### src/rtl/fetch_queue.sv
// Instruction fetch queue: sequential PC fetch into a circular buffer,
// presenting the oldest entry to decode, with redirect and reset flush.
module fetch_queue #(
    parameter logic [31:0] RESET_PC = 32'h0000_0200,
    parameter int          DEPTH    = 4
) (
    input  logic        clk,
    input  logic        rst,
    output logic        imemreq_val,
    output logic [31:0] imemreq_addr,
    input  logic [31:0] imemresp_data,
    input  logic        redirect_val,
    input  logic [31:0] redirect_pc,
    output logic        inst_val,
    input  logic        inst_rdy,
    output logic [31:0] inst,
    output logic [31:0] inst_pc
);

    localparam int PW = (DEPTH > 1) ? $clog2(DEPTH) : 1;
    localparam int CW = $clog2(DEPTH + 1);

    localparam logic [PW-1:0] PTR_ONE  = PW'(1);
    localparam logic [CW-1:0] CNT_ONE  = CW'(1);
    localparam logic [CW-1:0] CNT_FULL = CW'(DEPTH);

    typedef struct packed {
        logic [31:0] inst;
        logic [31:0] pc;
    } entry_t;

    entry_t        buf_q [DEPTH];
    entry_t        head_e;

    logic [31:0]   fetch_pc_q;
    logic [31:0]   fetch_pc_d;
    logic [PW-1:0] head_q;
    logic [PW-1:0] head_d;
    logic [PW-1:0] tail_q;
    logic [PW-1:0] tail_d;
    logic [CW-1:0] count_q;
    logic [CW-1:0] count_d;

    logic          full;
    logic          empty;
    logic          fetch;
    logic          deq;

    assign full  = (count_q == CNT_FULL);
    assign empty = (count_q == '0);

    // A slot freed by this cycle's dequeue never enables a fetch.
    assign imemreq_val  = !rst && !redirect_val && !full;
    assign imemreq_addr = fetch_pc_q;

    assign inst_val = !rst && !redirect_val && !empty;
    assign head_e   = buf_q[head_q];
    assign inst     = head_e.inst;
    assign inst_pc  = head_e.pc;

    assign fetch = imemreq_val;
    assign deq   = inst_val && inst_rdy;

    always_comb begin
        fetch_pc_d = fetch_pc_q;
        head_d     = head_q;
        tail_d     = tail_q;
        count_d    = count_q;

        if (rst) begin
            fetch_pc_d = RESET_PC;
            head_d     = '0;
            tail_d     = '0;
            count_d    = '0;
        end else if (redirect_val) begin
            fetch_pc_d = redirect_pc;
            head_d     = '0;
            tail_d     = '0;
            count_d    = '0;
        end else begin
            if (fetch) begin
                fetch_pc_d = fetch_pc_q + 32'd4;
                tail_d     = tail_q + PTR_ONE;
            end
            if (deq) begin
                head_d = head_q + PTR_ONE;
            end
            unique case ({fetch, deq})
                2'b10:   count_d = count_q + CNT_ONE;
                2'b01:   count_d = count_q - CNT_ONE;
                default: count_d = count_q;
            endcase
        end
    end

    always_ff @(posedge clk) begin
        fetch_pc_q <= fetch_pc_d;
        head_q     <= head_d;
        tail_q     <= tail_d;
        count_q    <= count_d;
    end

    // Storage needs no reset; validity is tracked by count.
    always_ff @(posedge clk) begin
        if (fetch) begin
            buf_q[tail_q] <= '{inst: imemresp_data, pc: fetch_pc_q};
        end
    end

endmodule

### config.mk
export PLATFORM = asap7
export DESIGN_NAME = fetch_queue
export DESIGN_NICKNAME = d
export VERILOG_FILES = /design/src/rtl/fetch_queue.sv
export SDC_FILE = /design/constraint.sdc
export NUM_CORES = 1
export LEC_CHECK = 0
export CORE_ASPECT_RATIO = 1.5
export CORE_MARGIN = 3
export CORE_UTILIZATION = 60
export CORNER = BC
export CTS_CLUSTER_SIZE = 24
export DETAILED_ROUTE_END_ITERATION = 16
export DONT_BUFFER_PORTS = 1
export HOLD_SLACK_MARGIN = 12.0
export PLACE_DENSITY = 0.78
export SLEW_MARGIN = 10
export SYNTH_ARGS = -nofsm -noshare
export SYNTH_HDL_FRONTEND = slang
export SYNTH_SLANG_ARGS = --single-unit
### constraint.sdc
# times in ps, capacitances in fF
create_clock -name clk -period 580 [get_ports clk]
set_input_delay 58 -clock clk [delete_from_list [all_inputs] [get_ports clk]]
set_output_delay 58 -clock clk [all_outputs]
set_load 2 [all_outputs]
==> summary.txt, run 1 <==
Clock network
  – Clock Root Buffer: BUFx8
  – Sink Count: 297
  – TritonCTS clock tree: built
  – Hold-fix buffers, CTS: 137
  – Post-CTS Setup Bufs: 0
  – Worst-path clk slew: 14 ps
  – Htree depth: 1
  – Clock Tree Buf Depth: 3
  – Skew-Pair Late Insertion Delay: 65 ps
  – CTS buffer count: 16
  – Post_cts resized: 0

STA
  – Worst hold margin: 15.1 ps
  – Final setup violation count: 0
  – Max-slew headroom: 20.1%
  – Crit share post-route: 68.5%
  – Max Freq: 2520 MHz
  – Clock Skew: 5.66 ps
  – Setup TNS: 0 ps
  – Slew Limit Fails: 0
  – Worst Tran Pin Value: 256 ps
  – Final Hold Vio Count: 0
  – RSZ-0062 raised after global routing: no
  – Final worst slack: 183 ps
  – Tmin final: 397 ps

Floorplan
  – Ports: 166
  – Die Span X: 21.1 µm
  – Initial Util: 61.5%
  – FP Rows: 82
  – Die Y: 28.6 µm
  – Core box area: 332 µm²
  – Die area: 603 µm²

Detailed routing
  – DR vias: 13,600
  – Wire length on M2: 1520 µm
  – Routed Antenna Nets: 0
  – WL final: 4320 µm
  – DRC: 0
  – Average wire per standard cell: 2.33 µm
  – Via density: 7.36
  – Drt first pass iters: 4
  – Initial DRC Count: 276
  – DR WL M4: 541 µm
  – M3 Wirelength: 2150 µm

Synthesis
  – Adder-Cell Fraction of Synth Area: 0%
  – Register area share after synthesis: 42.4%
  – Largest family of logic cells by synthesized area: compound AO/OA/AOI/OAI gates
  – Syn Area/Cell: 0.124 µm²
  – Synth area leader: DFFHQNx1
  – Top post-synthesis cells by count: DFFHQNx1, AO21x1, NAND2x1
  – XOR/XNOR Fraction of Synth Area: 0.863%
  – Post-synthesis cell count: 1,649
  – Asr flop ratio synth: 0%
  – Count leader, synth: DFFHQNx1
  – Synth unique cells: 30
  – Synth Register Bits: 297
  – Post-synthesis compound-gate area fraction: 25.3%
  – Post-synth top area share: 42.4%
  – Yosys warning total: 1
  – Mapped Nets: 1,717
  – Synth top area cells: DFFHQNx1, AO21x1, NAND2x1, OA21x2, NOR2x1
  – Simple-gate share of the synthesized area: 22.3%
  – Most used DFF post-synth: DFFHQNx1
  – Post-Syn Area: 204 µm²

Placed design
  – RD Place Congestion: 0.525
  – Buffers on Ports: 0
  – DP Worst Slack: 219 ps
  – Dpl hpwl: 2840 µm
  – DP Cell Count: 1,691
  – Area of placed instances: 199 µm²

Worst setup path
  – Arr. time, crit path: 339 ps
  – Crit end category: output pin
  – Startpoint Class: flip-flop
  – WS Path Type: reg2out
  – Crit Path Max Fanout: 59
  – CP required: 522 ps

Status
  – Status: finished clean

Global routing
  – All-Layer GR Usage: 8.30%
  – First-pass GRT wire length: 6610 µm
  – Largest net degree at the start of global routing: 90
  – Number of global-route vias before repair: 12,300
  – Global route overflow: 0

Final layout
  – Utilization after layout: 64.8%
  – Share of layout cells above drive strength 1: 31.0%
  – Synth-to-Final Area Change: 5.44%
  – Final instance area: 215 µm²
  – Nets: 1,753
  – # diodes: 0
  – Post-Layout Cell Count: 1,853

Power
  – Pleak: 138 nW
  – Peak VDD IR: 0.00508 V
  – Pwr Density: 9450 nW/µm²
  – Pwr Total: 2.04 mW

Hold path
  – Worst Hold Class: in2reg

Flow run
  – Max Cap Viol: 0
sequential cells by signal, indices dropped and copies added, names as in the netlist, named ones only:
name,count
tail_q,2
buf_q,256
count_q,3
head_q,2
imemreq_addr,32
path summary, 6_finish.rpt:
path         cells past startpoint             from                to  slack, ps
max reg2reg                      7       count_q[0]      buf_q[2][39]        224
max                              5        flip-flop          inst[29]        183
min reg2reg                      2     buf_q[0][45]      buf_q[0][45]         45
min                              3  redirect_pc[21]  imemreq_addr[21]         15
layer usage:
layer | track usage, % | share of wire [%] | up-vias
M4 | 4.02 | 13 | 96
M7 | 0 | 0 | -
M1 | - | - | 5441
M5 | 1.58 | 2.6 | 0
M6 | 0 | 0 | 0
M3 | 17.6 | 50 | 711
M2 | 17.0 | 35 | 7396
layout make-up:
| class | count | area [µm²] |
|---|---|---|
| Clock buffer | 20 | 5.48 |
| Clock inverter | 2 | 0.146 |
| Fill cell | 1682 | 117 |
| Inverter | 175 | 7.68 |
| Multi-Input combinational cell | 1047 | 99.2 |
| Sequential cell | 297 | 86.6 |
| Tap cell | 164 | 4.78 |
| Timing Repair Buffer | 148 | 11.6 |
report_power, final:
part	leakage, nW	internal [mW]	switching (mW)
sequential	45.5	0.982	0.101
combinational	86.9	0.255	0.173
clock	5.52	0.265	0.260
total	138	1.50	0.534
worst max-delay path, stage by stage, from the launching register on:
cell	delay, ps
DFFHQNx3	76
BUFx16f	29
BUFx16f	27
BUFx6f	30
OA211x2	43
AO21x1	21
cells in the final DEF (no fill, tap or decap), drive strengths merged, types with 6 or more instances in the layout:
master / count
AND2: 79
AND3: 14
AO21: 270
AOI21: 7
BUF: 168
DFFHQN: 297
INV: 177
NAND2: 206
NOR2: 141
OA21: 151
OA211: 75
OAI21: 6
OR2: 9
OR3: 36
OR4: 18
XNOR2: 10
kinds of logic after synthesis:
logic type                count (synthesis)
and+or+nand+nor                         513
buffers and inverters                   305
xor gates and xnor gates                 11
DFF                                     297
AOI/OAI and AO/OA                       523
No activity file was read; power rests on OpenSTA's default activity.
==> run 2, diff against run 1 <==
==> constraint.sdc (replaced) <==
# times in ps, capacitances in fF
create_clock -name clk -period 370 [get_ports clk]
set_input_delay 37 -clock clk [delete_from_list [all_inputs] [get_ports clk]]
set_output_delay 37 -clock clk [all_outputs]
set_load 2 [all_outputs]
==> run 2 against run 1 <==
Effect of this change:
- hold slack lost 0.79 ps
- combinational power rose by 67%
- non-clock buffer count grew 127
- clock power increased by 55%
- sequential power up 57%
- global-route usage grew 0.41 points
- clock-buffer cell count stayed put
- sequential cell count did not move
- worst setup slack got worse by 140 ps
- clock skew up 1.5 ps
- largest cell class unchanged
- critical endpoint is now inst[10]
==> summary.txt, run 2 (synthesized netlist as in run 1, its figures left out) <==
Worst setup path
  – Crit Path Max Fanout: 65 (was 59)
  – Crit end category: output pin (unchanged)
  – CP required: 333 ps (was 522 ps)
  – Startpoint Class: flip-flop (unchanged)
  – WS Path Type: reg2out (unchanged)
  – Arr. time, crit path: 289 ps (was 339 ps)

STA
  – Setup TNS: 0 ps (unchanged)
  – Tmin final: 326 ps
  – Slew Limit Fails: 0 (unchanged)
  – Max Freq: 3070 MHz
  – Final Hold Vio Count: 0 (unchanged)
  – Final worst slack: 44.0 ps (was 183 ps)
  – RSZ-0062 raised after global routing: no (unchanged)
  – Max-slew headroom: 49.9% (was 20.1%)
  – Crit share post-route: 88.1%
  – Worst Tran Pin Value: 160 ps (was 256 ps)
  – Final setup violation count: 0 (unchanged)
  – Clock Skew: 7.15 ps (was 5.66 ps)

Detailed routing
  – Routed Antenna Nets: 0 (unchanged)
  – DR vias: 14,400 (was 13,600)
  – Drt first pass iters: 4 (unchanged)
  – DR WL M4: 579 µm (was 541 µm)
  – Average wire per standard cell: 2.29 µm (was 2.33 µm)
  – Wire length on M2: 1560 µm (was 1520 µm)
  – WL final: 4530 µm (was 4320 µm)
  – Initial DRC Count: 302 (was 276)
  – DRC: 0 (unchanged)
  – Via density: 7.25 (was 7.36)
  – M3 Wirelength: 2270 µm (was 2150 µm)

Power
  – Pwr Total: 3.23 mW (was 2.04 mW)
  – Pwr Density: 14,400 nW/µm² (was 9450 nW/µm²)
  – Pleak: 144 nW (was 138 nW)
  – Peak VDD IR: 0.00694 V (was 0.00508 V)

Clock network
  – Post-CTS Setup Bufs: 0 (unchanged)
  – Htree depth: 1 (unchanged)
  – Worst-path clk slew: 16 ps (was 14 ps)
  – Hold-fix buffers, CTS: 251 (was 137)
  – Skew-Pair Late Insertion Delay: 66 ps (was 65 ps)
  – Clock Tree Buf Depth: 3 (unchanged)
  – CTS buffer count: 16 (unchanged)
  – Sink Count: 297 (unchanged)
  – Post_cts resized: 0 (unchanged)
  – TritonCTS clock tree: built (unchanged)
  – Clock Root Buffer: BUFx8 (unchanged)

Flow run
  – Max Cap Viol: 0 (unchanged)

Final layout
  – Max reg flops: 256 (unchanged)
  – Layout fillers: 1,662 (was 1,682)
  – Post-Layout Cell Count: 1,979 (was 1,853)
  – Commonest non-fill, non-tap cell in the layout: DFFHQNx1 (unchanged)
  – Nets: 1,880 (was 1,753)
  – Share of layout cells above drive strength 1: 35.8% (was 31.0%)
  – Synth-to-Final Area Change: 9.95% (was 5.44%)
  – Final instance area: 225 µm² (was 215 µm²)
  – Most frequent cells in the layout: DFFHQNx1, AO21x1, BUFx2, NAND2x1, INVx1 (was DFFHQNx1, AO21x1, NAND2x1, INVx1, OA21x2)
  – # diodes: 0 (unchanged)
  – Top reg by flops: buf_q (unchanged)

Floorplan
  – Die Y: 28.6 µm (unchanged)
  – Initial Util: 61.5% (unchanged)
  – Die Span X: 21.1 µm (unchanged)
  – Die area: 603 µm² (unchanged)
  – Core box area: 332 µm² (unchanged)
  – Ports: 166 (unchanged)
  – FP Rows: 82 (unchanged)

Placed design
  – DP Worst Slack: 94.5 ps (was 219 ps)
  – DP Cell Count: 1,706 (was 1,691)
  – Area of placed instances: 201 µm² (was 199 µm²)
  – Buffers on Ports: 0 (unchanged)
  – Dpl hpwl: 2940 µm (was 2840 µm)
  – RD Place Congestion: 0.532 (was 0.525)

Status
  – Status: finished clean (unchanged)

Global routing
  – First-pass GRT wire length: 6930 µm (was 6610 µm)
  – All-Layer GR Usage: 8.71% (was 8.30%)
  – Global route overflow: 0 (unchanged)
  – Number of global-route vias before repair: 13,300 (was 12,300)
  – Largest net degree at the start of global routing: 66 (was 90)

Hold path
  – Worst Hold Class: in2reg (unchanged)
==> run 2: cell types whose count changed in the layout (fill, tap and decap cells not counted), sizes merged <==
| cell | previous run | this run |
|---|---|---|
| BUF | 168 | 295 |
| INV | 177 | 176 |
==> run 2: cell type report <==
class,count,area [µm²],share of cell area [%]
clock buffer,20,5.32,2.37
clock inverter,1,0.146,0.0649
inverter,175,7.68,3.42
multi-input combinational,1047,99.2,44.1
sequential,297,86.6,38.6
tap,164,4.78,2.13
timing repair buffer,275,21.0,9.33
==> run 2: path summary, 6_finish.rpt <==
kind | start | end | slack (ps) | cells after the start
max | flip-flop | inst[10] | 44 | 3
min | imemresp_data[20] | buf_q[1][52] | 14 | 4
max reg2reg | count_q[0] | buf_q[1][40] | 70 | 9
min reg2reg | buf_q[3][45] | buf_q[3][45] | 45 | 2
==> run 2: worst max-delay path, stage by stage (launching register included) <==
cell	delay, ps
DFFHQNx3	76
BUFx6f	35
OA211x2	47
AO21x1	22
==> run 2: per-stage QoR <==
stage	hold WS (ps)	utilization, %
floorplan	39.6	-
global placement	34.3	60.4
detailed placement	34.3	60.4
CTS	12.0	67.6
global route	12.1	67.6
finish	14.3	67.6
==> run 2: report_power, final <==
| group | total (mW) | internal, mW | switching [mW] |
|---|---|---|---|
| logic | 0.716 | 0.430 | 0.286 |
| registers | 1.70 | 1.54 | 0.159 |
| clock network | 0.814 | 0.402 | 0.412 |
==> run 2: per-layer routing <==
layer | up-vias | track usage, % | part of all wire (%)
M1 | 5694 | - | -
M2 | 7755 | 17.9 | 34
M3 | 799 | 18.6 | 50
M4 | 105 | 3.87 | 13
M5 | 0 | 1.67 | 2.6
M6 | 0 | 0 | 0
M7 | - | 0 | 0
